===== config.mk =====
export PLATFORM = asap7
export DESIGN_NAME = glyph_fetch_ctrl_flat
export DESIGN_NICKNAME = d
export VERILOG_FILES = /design/src/rtl/glyph_fetch_ctrl_if.sv /design/src/rtl/glyph_fetch_ctrl.sv /design/src/flat_wrapper.sv
export SDC_FILE = /design/constraint.sdc
export NUM_CORES = 1
export LEC_CHECK = 0
export ABC_AREA = 1
export BUFFER_PORTS_ARGS = -buffer_cell BUFx4_ASAP7_75t_R
export CORE_MARGIN = 1
export CORE_UTILIZATION = 49
export CORNER = WC
export CTS_BUF_LIST = BUFx2_ASAP7_75t_R BUFx4_ASAP7_75t_R BUFx8_ASAP7_75t_R
export DETAILED_ROUTE_END_ITERATION = 12
export PLACE_DENSITY = 0.79
export REMOVE_ABC_BUFFERS = 1
export SLEW_MARGIN = 20
export SYNTH_ARGS = -nofsm -noshare
export SYNTH_HDL_FRONTEND = slang
export SYNTH_SLANG_ARGS = --single-unit

===== constraint.sdc =====
# times in ps, capacitances in fF
create_clock -name clk -period 262 [get_ports clk]
set_input_delay 13.1 -clock clk [delete_from_list [all_inputs] [get_ports clk]]
set_output_delay 13.1 -clock clk [all_outputs]
set_load 1 [all_outputs]

===== src/rtl/glyph_fetch_ctrl_if.sv =====
// Bus bundles for glyph_fetch_ctrl: the keyboard-side slot-write handshake and
// the character-ROM read port.
interface glyph_wr_if;
  logic       wr_valid;
  logic [1:0] wr_slot;
  logic [1:0] wr_code;
  logic       wr_ready;

  modport master (output wr_valid, wr_slot, wr_code, input wr_ready);
  modport slave  (input wr_valid, wr_slot, wr_code, output wr_ready);
endinterface

interface glyph_rom_if;
  logic       rom_char_enable;
  logic [5:0] rom_address;
  logic [7:0] rom_data;

  modport master (output rom_char_enable, rom_address, input rom_data);
  modport slave  (input rom_char_enable, rom_address, output rom_data);
endinterface


===== src/rtl/glyph_fetch_ctrl.sv =====
// Character-ROM sequencer for a 4-slot text box on the VGA path: pixel -> ROM
// address (1 clk) -> registered pixel_on (2 clk); slot writes land in vblank only.
module glyph_fetch_ctrl #(
  parameter int ORIGIN_X   = 304,
  parameter int ORIGIN_Y   = 224,
  parameter int SCALE_LOG2 = 1,
  parameter int V_ACTIVE   = 480
) (
  input  logic            clk,
  input  logic            reset,
  input  logic [9:0]      pixel_x,
  input  logic [9:0]      pixel_y,
  input  logic            video_on,
  glyph_wr_if.slave       wr,
  glyph_rom_if.master     rom,
  output logic            pixel_on,
  output logic            video_on_q
);

  localparam int BOX_W = 32 << SCALE_LOG2;
  localparam int BOX_H = 16 << SCALE_LOG2;
  localparam logic [10:0] X_LO    = 11'(ORIGIN_X);
  localparam logic [10:0] X_HI    = 11'(ORIGIN_X + BOX_W);
  localparam logic [10:0] Y_LO    = 11'(ORIGIN_Y);
  localparam logic [10:0] Y_HI    = 11'(ORIGIN_Y + BOX_H);
  localparam logic [10:0] V_BLANK = 11'(V_ACTIVE);

  typedef enum logic [1:0] {IDLE, PENDING, COMMIT} wr_state_e;

  wr_state_e   state_q;
  logic        wr_ready_q;
  logic [1:0]  cap_slot_q;
  logic [1:0]  cap_code_q;
  logic [1:0]  slot_q [4];

  // ---- stage 0: pixel -> box coordinates (combinational)
  logic [10:0] px_p0, py_p0, dx_p0, dy_p0;
  logic [4:0]  col_p0;
  logic [3:0]  row_p0;
  logic        vld_p0;
  logic        blank_p0;

  assign px_p0  = {1'b0, pixel_x};
  assign py_p0  = {1'b0, pixel_y};
  assign dx_p0  = px_p0 - X_LO;
  assign dy_p0  = py_p0 - Y_LO;
  assign col_p0 = 5'(dx_p0 >> SCALE_LOG2);
  assign row_p0 = 4'(dy_p0 >> SCALE_LOG2);
  assign vld_p0 = video_on && (px_p0 >= X_LO) && (px_p0 < X_HI)
                           && (py_p0 >= Y_LO) && (py_p0 < Y_HI);
  assign blank_p0 = !video_on && (py_p0 >= V_BLANK);

  // ---- stage 1: ROM address/enable
  logic [5:0]  addr_p1_q, addr_p1_d;
  logic [2:0]  bit_p1_q;
  logic        vld_p1_q;
  logic        vid_p1_q;

  // Address holds outside the box so the ROM bus stays quiet between glyphs.
  assign addr_p1_d = vld_p0 ? {slot_q[col_p0[4:3]], row_p0} : addr_p1_q;

  always_ff @(posedge clk or posedge reset) begin
    if (reset) begin
      addr_p1_q <= '0;
      bit_p1_q  <= '0;
      vld_p1_q  <= 1'b0;
      vid_p1_q  <= 1'b0;
    end else begin
      addr_p1_q <= addr_p1_d;
      bit_p1_q  <= col_p0[2:0];
      vld_p1_q  <= vld_p0;
      vid_p1_q  <= video_on;
    end
  end

  assign rom.rom_address     = addr_p1_q;
  assign rom.rom_char_enable = vld_p1_q;

  // ---- stage 2: sample the ROM row byte
  logic pon_p2_q;
  logic vid_p2_q;

  always_ff @(posedge clk or posedge reset) begin
    if (reset) begin
      pon_p2_q <= 1'b0;
      vid_p2_q <= 1'b0;
    end else begin
      // The ROM floats its data while disabled, so only sample when enabled.
      pon_p2_q <= vld_p1_q ? rom.rom_data[~bit_p1_q] : 1'b0;
      vid_p2_q <= vid_p1_q;
    end
  end

  assign pixel_on   = pon_p2_q;
  assign video_on_q = vid_p2_q;

  // ---- slot-write FSM: capture any time, commit only in vertical blanking
  always_ff @(posedge clk or posedge reset) begin
    if (reset) begin
      state_q    <= IDLE;
      wr_ready_q <= 1'b1;
      cap_slot_q <= '0;
      cap_code_q <= '0;
      for (int i = 0; i < 4; i++) slot_q[i] <= 2'(i);
    end else begin
      case (state_q)
        IDLE: begin
          if (wr.wr_valid) begin
            cap_slot_q <= wr.wr_slot;
            cap_code_q <= wr.wr_code;
            wr_ready_q <= 1'b0;
            state_q    <= PENDING;
          end
        end
        PENDING: begin
          if (blank_p0) state_q <= COMMIT;
        end
        COMMIT: begin
          slot_q[cap_slot_q] <= cap_code_q;
          wr_ready_q         <= 1'b1;
          state_q            <= IDLE;
        end
        default: begin
          wr_ready_q <= 1'b1;
          state_q    <= IDLE;
        end
      endcase
    end
  end

  assign wr.wr_ready = wr_ready_q;

endmodule

===== src/flat_wrapper.sv =====
// flat-port wrapper written by rule: the top's interface ports become plain ports
module glyph_fetch_ctrl_flat 
#(
  parameter int ORIGIN_X   = 304,
  parameter int ORIGIN_Y   = 224,
  parameter int SCALE_LOG2 = 1,
  parameter int V_ACTIVE   = 480
)
  (clk, reset, pixel_x, pixel_y, video_on, pixel_on, video_on_q, wr_wr_valid, wr_wr_slot, wr_wr_code, wr_wr_ready, rom_rom_char_enable, rom_rom_address, rom_rom_data);
  glyph_wr_if wr_i ();
  glyph_rom_if rom_i ();
  input  logic clk;
  input  logic reset;
  input  logic [9:0] pixel_x;
  input  logic [9:0] pixel_y;
  input  logic video_on;
  output logic pixel_on;
  output logic video_on_q;
  input wire logic [$bits(wr_i.wr_valid)-1:0] wr_wr_valid;
  input wire logic [$bits(wr_i.wr_slot)-1:0] wr_wr_slot;
  input wire logic [$bits(wr_i.wr_code)-1:0] wr_wr_code;
  output wire logic [$bits(wr_i.wr_ready)-1:0] wr_wr_ready;
  output wire logic [$bits(rom_i.rom_char_enable)-1:0] rom_rom_char_enable;
  output wire logic [$bits(rom_i.rom_address)-1:0] rom_rom_address;
  input wire logic [$bits(rom_i.rom_data)-1:0] rom_rom_data;
  assign wr_i.wr_valid = wr_wr_valid;
  assign wr_i.wr_slot = wr_wr_slot;
  assign wr_i.wr_code = wr_wr_code;
  assign wr_wr_ready = wr_i.wr_ready;
  assign rom_rom_char_enable = rom_i.rom_char_enable;
  assign rom_rom_address = rom_i.rom_address;
  assign rom_i.rom_data = rom_rom_data;
  glyph_fetch_ctrl #(.ORIGIN_X(ORIGIN_X), .ORIGIN_Y(ORIGIN_Y), .SCALE_LOG2(SCALE_LOG2), .V_ACTIVE(V_ACTIVE)) u_core (.clk(clk), .reset(reset), .pixel_x(pixel_x), .pixel_y(pixel_y), .video_on(video_on), .wr(wr_i), .rom(rom_i), .pixel_on(pixel_on), .video_on_q(video_on_q));
endmodule

==> results.toml, run 1 <==
[die]
die_w_um = 8.60
core_area_sq_um = 42.3
initial_core_util_pct = 50.4
die_h_um = 8.60
fp-row-count = 24
io_pins = 46
die_area_sq_um = 74.0

[power]
p_leak_nw = 400
p_per_area_mw_per_mm2 = 8800
peakVddDrop_mv = 3.01
power_mw = 0.303

[run]
drv_cap = 0

[final_layout]
multiInputGateArea_sq_um = 9.52
layout-drive-gt1-share_pct = 48.3
antenna-diode-count = 0
layout.nets = 329
fin_area_sq_um = 34.4
area_growth_pct = 61.1
regArea_sq_um = 10.6
final_common_cell = "BUFx2"
fillCellCount = 188
layout_common_cells = "66 x BUFx2, 38 x BUFx4, 28 x DFFASRHQNx1, 28 x TIEHIx1, 22 x INVx1"

[global_routing]
grt_pass1_vias = 1853
grt_pass1_wl_um = 800
grt.overflow.total = 0
grt_start_max_net_pins = 20
grt_use_total_pct = 8.41

[placed_design]
hpwl_um = 339
dpl_cell_area_sq_um = 29.5
place_congestion = 0.523
io_buffers = 43
dp_slack_ps = -27.5

[worst_setup_path]
crit_buf_inv = 1
reg2reg_to = "u_core.slot_q[0]"
critical_path.cell_chain = "INVx1 -> AND3x2 -> NAND2x1 -> OAI21x1"
startpoint_type = "register"
endpoint_kind = "register"
slowest_delay_ps = 128
worstRegToRegCells = 4
cpLargestDelayFamily = "flip-flops"
crit_slowest_cell = "DFFASRHQNx1"
cp.required_ps = 311
arrival_ps = 331
crit_type = "register to register"
r2r_start = "u_core.cap_slot_q[0]"
worstPathMaxFanout = 4
rrSetupSlack_ps = -20

[timing]
slew_headroom_pct = 56.8
maxSlewViolCount = 0
worstMarginPinSlew_ps = 138
hold_viol_final = 0
rsz0062_at_grt = "true"
finalSetupViolations = 15
max_freq_ghz = 3.54
finalHoldWorstSlack_ps = 1.87
fin_crit_ps = 282
finalCritPeriodShare_pct = 108
final.setup.tns_ps = -203
clock_skew_ps = 7.79
layout_setup_ws_ps = -20.1

[route]
ant_nets = 0
wl_m2_um = 159
route.m3.wl_um = 276
firstDrtPassIters = 2
viasPerCell = 5.47
wl_m4_um = 33
drt_iter0_markers = 25
wl_per_cell_um = 1.47
drc = 0
route.vias.total = 1859
routed_wl_um = 500

[synthesis]
synth_top_area_share_pct = 49.7
synthSimpleGateAreaFrac_pct = 21.5
yosys_warnings = 1
synth-seq-cells = 28
synth.largest_area_cell = "DFFASRHQNx1"
synth.area.top_cells = "DFFASRHQNx1 50%, AOI21x1 8.2%, OAI21x1 7.1%, NAND2x1 6.6%, INVx1 5.9%"
synth_xor_xnor_area_share_pct = 0
synth_comb_area_leader = "simple AND/OR/NAND/NOR gates"
synth.distinct_cells = 23
synthAdderAreaFrac_pct = 0
ys_seq_area_share_pct = 49.7
synth_area_sq_um = 21.4
avgSynthCellArea_sq_um = 0.141
netlist_instances = 151
synth_compound_area_share_pct = 21.0

[cts]
cts_root_buffer = "BUFx2"
numClockSinks = 28
tritoncts.num_buffers = 3
path_clk_slew_ps = 70
worst_skew_pair.late_latency_ps = 77
cts_tree = "built"
ctsHtreeMaxLevel = 1
cts_buffer_depth = 2

[worst_hold_path]
min_from = "pixel_x[4]"
worstHoldPathCells = 5
whs_endpoint = "u_core.rom.rom_address[5]"
hold_path.class = "input pin to register"

[outcome]
failed_checks = "setup timing"
outcome = "complete, but fails checks"
-- kinds of logic after synthesis --
| family | Yosys count |
|---|---|
| simple gates | 50 |
| compound gates | 39 |
| buf+inv | 33 |
| flops | 28 |
| other cells | 1 |
-- report_power, final --
group | internal, mW | leakage [nW] | switching, mW
clock | 0.0194 | 6.13 | 0.0287
sequential | 0.114 | 59.3 | 0.0217
combinational | 0.0634 | 335 | 0.0551
-- how the worst max path moves through the flow --
stage,slack (ps),cells past startpoint,from,endpoint
floorplan,-38,5,u_core.state_q[1],u_core.slot_q[6]
global placement,-20,5,u_core.state_q[1],u_core.slot_q[7]
detailed placement,-28,5,u_core.state_q[1],u_core.slot_q[2]
CTS,-27,5,u_core.state_q[1],u_core.slot_q[2]
global route,-27,4,u_core.state_q[0],u_core.slot_q[2]
finish,-20,4,u_core.cap_slot_q[0],u_core.slot_q[0]
-- cell usage after synthesis (all sizes together) --
master,instances
INV,31
DFFASRHQN,28
NAND2,16
AOI21,15
NOR2,13
OAI21,13
AND2,6
AND3,6
AO21,6
OR3,4
AND4,2
BUF,2
OA21,2
OAI22,2
OR2,2
AOI221,1
NAND3,1
TIEHI,1
-- area by class of cell --
cell class | count | share of cell area (%)
multi-input combinational | 89 | 27.7
tie | 28 | 3.56
clock buffer | 4 | 1.14
tap | 48 | 4.07
sequential | 28 | 30.8
inverter | 31 | 4.36
timing repair buffer | 112 | 28.3
-- through the flow --
step | util [%] | std cells
floorplan | - | 176
global placement | 69.6 | 285
detailed placement | 69.6 | 285
CTS | 79.1 | 330
global route | 81.3 | 340
finish | 81.3 | 340
-- registers in the layout, summed over array words and instances (netlist names) --
signal	count
u_core.slot_q	8
u_core.rom.rom_address	6
u_core.vid_p1_q	1
u_core.wr.wr_ready	1
u_core.pixel_on	1
u_core.video_on_q	1
u_core.cap_code_q	2
u_core.bit_p1_q	3
u_core.cap_slot_q	2
u_core.rom.rom_char_enable	1
u_core.state_q	2
-- routing by layer --
metal	vias to the layer above	share of wire [%]	GRT usage [%]
M1	730	-	-
M2	992	32	15.0
M3	97	55	19.5
M4	40	6.6	2.47
M5	0	6.2	3.56
M6	0	0	0
M7	-	0	0
-- timing repair --
item                                    in CTS  in global routing
resized for setup                           17                 12
hold buffers                                38                  4
cloned                                       0                  0
setup buffers                                3                  6
hold endpoints to repair                    34                  1
endpoints found under the setup margin      18                 23
pin swaps                                    1                  0
-- worst min-delay path: stages --
cell and delay [ps]:
BUFx4 34, OR3x1 27, NAND2x1 13, NOR2x1 15
AOI21x1 14
No activity file was read; power rests on OpenSTA's default activity.
==> inputs of run 2 (changes only) <==
--- a/config.mk
+++ b/config.mk
@@ -14,6 +14,7 @@
 export DETAILED_ROUTE_END_ITERATION = 12
 export PLACE_DENSITY = 0.79
 export REMOVE_ABC_BUFFERS = 1
+export SETUP_SLACK_MARGIN = 10.0
 export SLEW_MARGIN = 20
 export SYNTH_ARGS = -nofsm -noshare
 export SYNTH_HDL_FRONTEND = slang
==> run 2 against run 1 <==
The run still ends with setup timing unresolved. Combinational power increased by 4%. Hold slack improved by 0.35 ps. Wire length increased by 1.6%. Clock-buffer cell count unchanged. Non-clock buffer count increased by 6. First-iteration DRC count decreased by 4.0%. Largest power group unchanged. Highest routed layer unchanged.
==> results.toml, run 2 (synthesis results as in run 1) <==
[worst_setup_path]
critPathLaunch = "u_core.state_q[0]"
startpoint_type = "register"
crit_type = "register to register"
worstPathMaxFanout = 4
arrival_ps = 333
r2r_start = "u_core.state_q[0]"
cp.required_ps = 313
rrSetupSlack_ps = -21
endpoint_kind = "register"
crit_slowest_cell = "DFFASRHQNx1"
reg2reg_to = "u_core.slot_q[6]"
slowest_delay_ps = 122
critical_path.cell_chain = "AND2x4 -> AND3x4 -> BUFx6f -> OAI21x1"
worstRegToRegCells = 4

[final_layout]
final_common_cell = "BUFx2"
antenna-diode-count = 0
regMostFlops = "u_core.slot_q"
largest_register_ffs = 8
layout-drive-gt1-share_pct = 48.3
layout.nets = 335
layout_common_cells = "72 x BUFx2, 33 x BUFx4, 28 x DFFASRHQNx1, 28 x TIEHIx1, 25 x INVx1"
area_growth_pct = 63.5
fillCellCount = 176

[cts]
cts_tree = "built"
cts_buffer_depth = 2
ctsHtreeMaxLevel = 1
worst_skew_pair.late_latency_ps = 79
numClockSinks = 28
path_clk_slew_ps = 73
cts_root_buffer = "BUFx2"
tritoncts.num_buffers = 3

[timing]
slew_headroom_pct = 57.1
finalSetupViolations = 13
clock_skew_ps = 8.88
maxSlewViolCount = 0
max_freq_ghz = 3.54
layout_setup_ws_ps = -20.6
finalHoldWorstSlack_ps = 2.22
finalCritPeriodShare_pct = 108
final.setup.tns_ps = -196
rsz0062_at_grt = "true"
fin_crit_ps = 283
hold_viol_final = 0
worstMarginPinSlew_ps = 137

[global_routing]
grtUsagem3_pct = 19.8
top_usage_layer = "M3"
grt_start_max_net_pins = 20
grt_pass1_wl_um = 801
grt_pass1_vias = 1874
grt.overflow.total = 0
grt_use_total_pct = 8.49
use_m4_pct = 2.25
m2_usage_pct = 14.6

[route]
routed_wl_um = 508
ant_nets = 0
wl_per_cell_um = 1.47
drc = 0
route.vias.total = 1873
firstDrtPassIters = 3
drt_iter0_markers = 24
viasPerCell = 5.41

[power]
p_leak_nw = 415
p_per_area_mw_per_mm2 = 8810
power_mw = 0.308
peakVddDrop_mv = 2.36

[placed_design]
io_buffers = 43
place_congestion = 0.523
hpwl_um = 339

[die]
io_pins = 46
core_area_sq_um = 42.3
initial_core_util_pct = 50.4
die_w_um = 8.60
die_h_um = 8.60
fp-row-count = 24
die_area_sq_um = 74.0

[outcome]
outcome = "complete, but fails checks"
failed_checks = "setup timing"

[run]
drv_cap = 0

[worst_hold_path]
min_from = "rom_rom_data[3]"
whs_endpoint = "u_core.pixel_on"
hold_path.class = "input pin to register"
worstHoldPathCells = 4
## run 2: cell count changes in the layout (fill, tap and decap cells not counted)
cell    previous run  this run
BUFx2             66        72
INVx1             22        25
INVx2              8         5
BUFx4             38        33
BUFx4f             5         8
BUFx6f             3         5
## run 2: worst max path at each step
stage,depth (start not counted),to
after CTS,5,u_core.slot_q[2]
after global placement,5,u_core.slot_q[7]
final,4,u_core.slot_q[6]
after detailed placement,5,u_core.slot_q[2]
after floorplan,5,u_core.slot_q[6]
after global routing,4,u_core.slot_q[6]
## run 2: what timing repair did
action | CTS | global route
setup buffers | 8 | 8
setup endpoints to repair | 23 | 28
hold endpoints to repair | 34 | 2
hold buffers | 38 | 3
pin swaps | 1 | 0
resized for setup | 27 | 6
## run 2: area by class of cell
| cell class | instances | area (sq um) | area share (%) |
|---|---|---|---|
| Sequential cell | 28 | 10.6 | 30.4 |
| Timing Repair Buffer | 118 | 10.3 | 29.5 |
| Multi-Input combinational cell | 89 | 9.52 | 27.3 |
| Inverter | 31 | 1.46 | 4.17 |
| Tap cell | 48 | 1.40 | 4.01 |
| Tie cell | 28 | 1.22 | 3.51 |
| Clock buffer | 4 | 0.394 | 1.13 |
## run 2: routing by layer
layer | share of wire [%] | wire length (um)
M2 | 29 | 146
M3 | 57 | 289
M4 | 7.1 | 36
M5 | 6.9 | 35
M6 | 0 | 0
M7 | 0 | 0
## run 2: critical path: cells and delay by family (launching register included)
kind | cells | cell delay [ps]
AO/OA/AOI/OAI | 1 | 16
AND/OR/NAND/NOR | 2 | 87
flip-flops | 1 | 122
buffers and inverters | 1 | 28
## run 2: where the power goes
group | switching [mW] | internal, mW
Sequential | 0.0204 | 0.114
Clock | 0.0293 | 0.0194
Combinational | 0.0574 | 0.0666
Total | 0.107 | 0.200
## run 2: stage by stage
stage / util (%) / setup WS, ps / instances / instance area (sq um)
finish: 82.5 / -20.6 / 346 / 34.9
CTS: 80.4 / -27.4 / 335 / 34.0
global route: 82.5 / -28.3 / 346 / 34.9
detailed placement: 69.6 / -27.5 / 285 / 29.5
global placement: 69.6 / -19.6 / 285 / 29.5
floorplan: - / -37.8 / 176 / 22.3
==> inputs of run 3 (changes only) <==
==> constraint.sdc (replaced) <==
# times in ps, capacitances in fF
create_clock -name clk -period 262 [get_ports clk]
set_input_delay 39.3 -clock clk [delete_from_list [all_inputs] [get_ports clk]]
set_output_delay 39.3 -clock clk [all_outputs]
set_load 1 [all_outputs]
==> run 3 against run 2 <==
The flow still finishes with violations (setup timing). Design area down 3.6%. Setup slack worse by 8.9 ps. Global-route usage decreased by 0.45 points. Via count shrank 9.0%. Non-clock buffer count down 20. Combinational power is 5% lower. Maximum frequency decreased by 3.1%. Sequential power hardly changed. Sequential share of layout area is 1.1 points higher. Clock skew down 1.6 ps. Critical path depth increased by 1.
==> results.toml, run 3 (synthesis results as in run 1) <==
[route]
viasPerCell = 5.23
drt_iter0_markers = 17
firstDrtPassIters = 4
drc = 0
wl_per_cell_um = 1.37
route.m3.wl_um = 240
wl_m2_um = 139
wl_m4_um = 38
route.vias.total = 1705
routed_wl_um = 446
ant_nets = 0

[cts]
cts_tree = "built"
ctsHtreeMaxLevel = 1
cts_root_buffer = "BUFx2"
cts_buffer_depth = 2
worst_skew_pair.late_latency_ps = 75
numClockSinks = 28
tritoncts.num_buffers = 3
path_clk_slew_ps = 69

[timing]
clock_skew_ps = 7.30
worstMarginPinSlew_ps = 131
slew_headroom_pct = 59.1
layout_setup_ws_ps = -29.5
hold_viol_final = 0
finalSetupViolations = 18
max_freq_ghz = 3.43
finalHoldWorstSlack_ps = 8.88
maxSlewViolCount = 0
rsz0062_at_grt = "true"
fin_crit_ps = 291
finalCritPeriodShare_pct = 111

[worst_hold_path]
min_from = "pixel_y[5]"
whs_endpoint = "u_core.rom.rom_char_enable"
worstHoldPathCells = 3
hold_path.class = "input pin to register"

[final_layout]
final_common_cell = "BUFx2"
area_growth_pct = 57.6
final_util_pct = 79.5
regMostFlops = "u_core.slot_q"
antenna-diode-count = 0
largest_register_ffs = 8
layout-drive-gt1-share_pct = 44.2
layout_common_cells = "51 x BUFx2, 33 x BUFx4, 28 x DFFASRHQNx1, 28 x TIEHIx1, 26 x INVx1"
layout.nets = 315

[worst_setup_path]
worstPathMaxFanout = 4
crit_slowest_cell = "DFFASRHQNx1"
crit_buf_inv = 2
reg2reg_to = "u_core.slot_q[6]"
rrSetupSlack_ps = -29
startpoint_type = "register"
arrival_ps = 338
endpoint_kind = "register"
r2r_start = "u_core.state_q[1]"
cpLargestDelayFamily = "flip-flops"
worstRegToRegCells = 5
cp.depth = 5
crit_type = "register to register"
cp.required_ps = 309
critical_path.cell_chain = "INVx1 -> AND2x4 -> AND3x4 -> BUFx6f -> OAI21x1"
slowest_delay_ps = 110

[die]
die_h_um = 8.60
die_area_sq_um = 74.0
io_pins = 46
core_area_sq_um = 42.3
initial_core_util_pct = 50.4
fp-row-count = 24
die_w_um = 8.60

[power]
power_mw = 0.300
p_per_area_mw_per_mm2 = 8920
peakVddDrop_mv = 2.34
p_leak_nw = 402

[run]
drv_cap = 0

[outcome]
outcome = "complete, but fails checks"
failed_checks = "setup timing"

[global_routing]
grt.overflow.total = 0
grt_use_total_pct = 8.04
grt_start_max_net_pins = 19
grt_pass1_vias = 1794
grt_pass1_wl_um = 773

[placed_design]
io_buffers = 43
hpwl_um = 348
place_congestion = 0.514
==> run 3: changes by cell type in the layout (fill, tap and decap cells not counted) <==
cell and delta:
AND3x2 -1, AND3x4 +1, BUFx6f +1, BUFx2 -21, INVx2 -1, BUFx4f +1, BUFx3 -1, INVx1 +1
==> run 3: power breakdown <==
| part | internal (mW) | switching (mW) |
|---|---|---|
| Clock | 0.0194 | 0.0279 |
| Sequential | 0.114 | 0.0209 |
| Combinational | 0.0625 | 0.0551 |
| Total | 0.196 | 0.104 |
==> run 3: worst reg2reg max path, stage by stage (launching register included) <==
cell         delay [ps]
DFFASRHQNx1         110
INVx1                27
AND2x4               39
AND3x4               41
BUFx6f               29
OAI21x1              18
==> run 3: final cells by class <==
type                    count  area (sq um)
clock buffers               4         0.394
inverters                  31          1.44
well taps                  48          1.40
repair buffers             98          8.97
tie cells                  28          1.22
flip-flops and latches     28          10.6
multi-input cells          89          9.62
fillers                   190          8.68
==> run 3: stage by stage <==
| step | cell area, sq um | cells | setup slack [ps] | TNS, ps |
|---|---|---|---|---|
| after detailed placement | 29.7 | 288 | -28.6 | -315 |
| final | 33.7 | 326 | -29.5 | -288 |
| after global placement | 29.7 | 288 | -22.8 | -234 |
| after CTS | 32.9 | 316 | -26.3 | -402 |
| after global routing | 33.7 | 326 | -38.7 | -466 |
| after floorplan | 22.3 | 176 | -37.8 | -312 |
==> run 3: per-layer routing <==
layer	up-vias	part of all wire (%)	global-route usage, %
M6	0	0	0
M3	91	54	18.4
M4	33	8.5	2.30
M7	-	0	0
M2	879	31	14.9
M5	0	6.3	2.99
M1	702	-	-
==> run 3: how the worst max path moves through the flow <==
stage                       end  slack [ps]               from
2_1_floorplan  u_core.slot_q[6]         -38  u_core.state_q[1]
3_3_place_gp   u_core.slot_q[3]         -23  u_core.state_q[1]
3_5_place_dp   u_core.slot_q[3]         -29  u_core.state_q[1]
4_1_cts        u_core.slot_q[6]         -26  u_core.state_q[1]
5_1_grt        u_core.slot_q[1]         -39  u_core.state_q[1]
6_report       u_core.slot_q[6]         -29  u_core.state_q[1]
==> run 3: repair_timing <==
action,CTS,global route
hold buffers,16,0
setup endpoints to repair,25,28
setup buffers,8,10
gates resized for setup,31,3
pin swaps,1,0
hold endpoints to repair,24,0
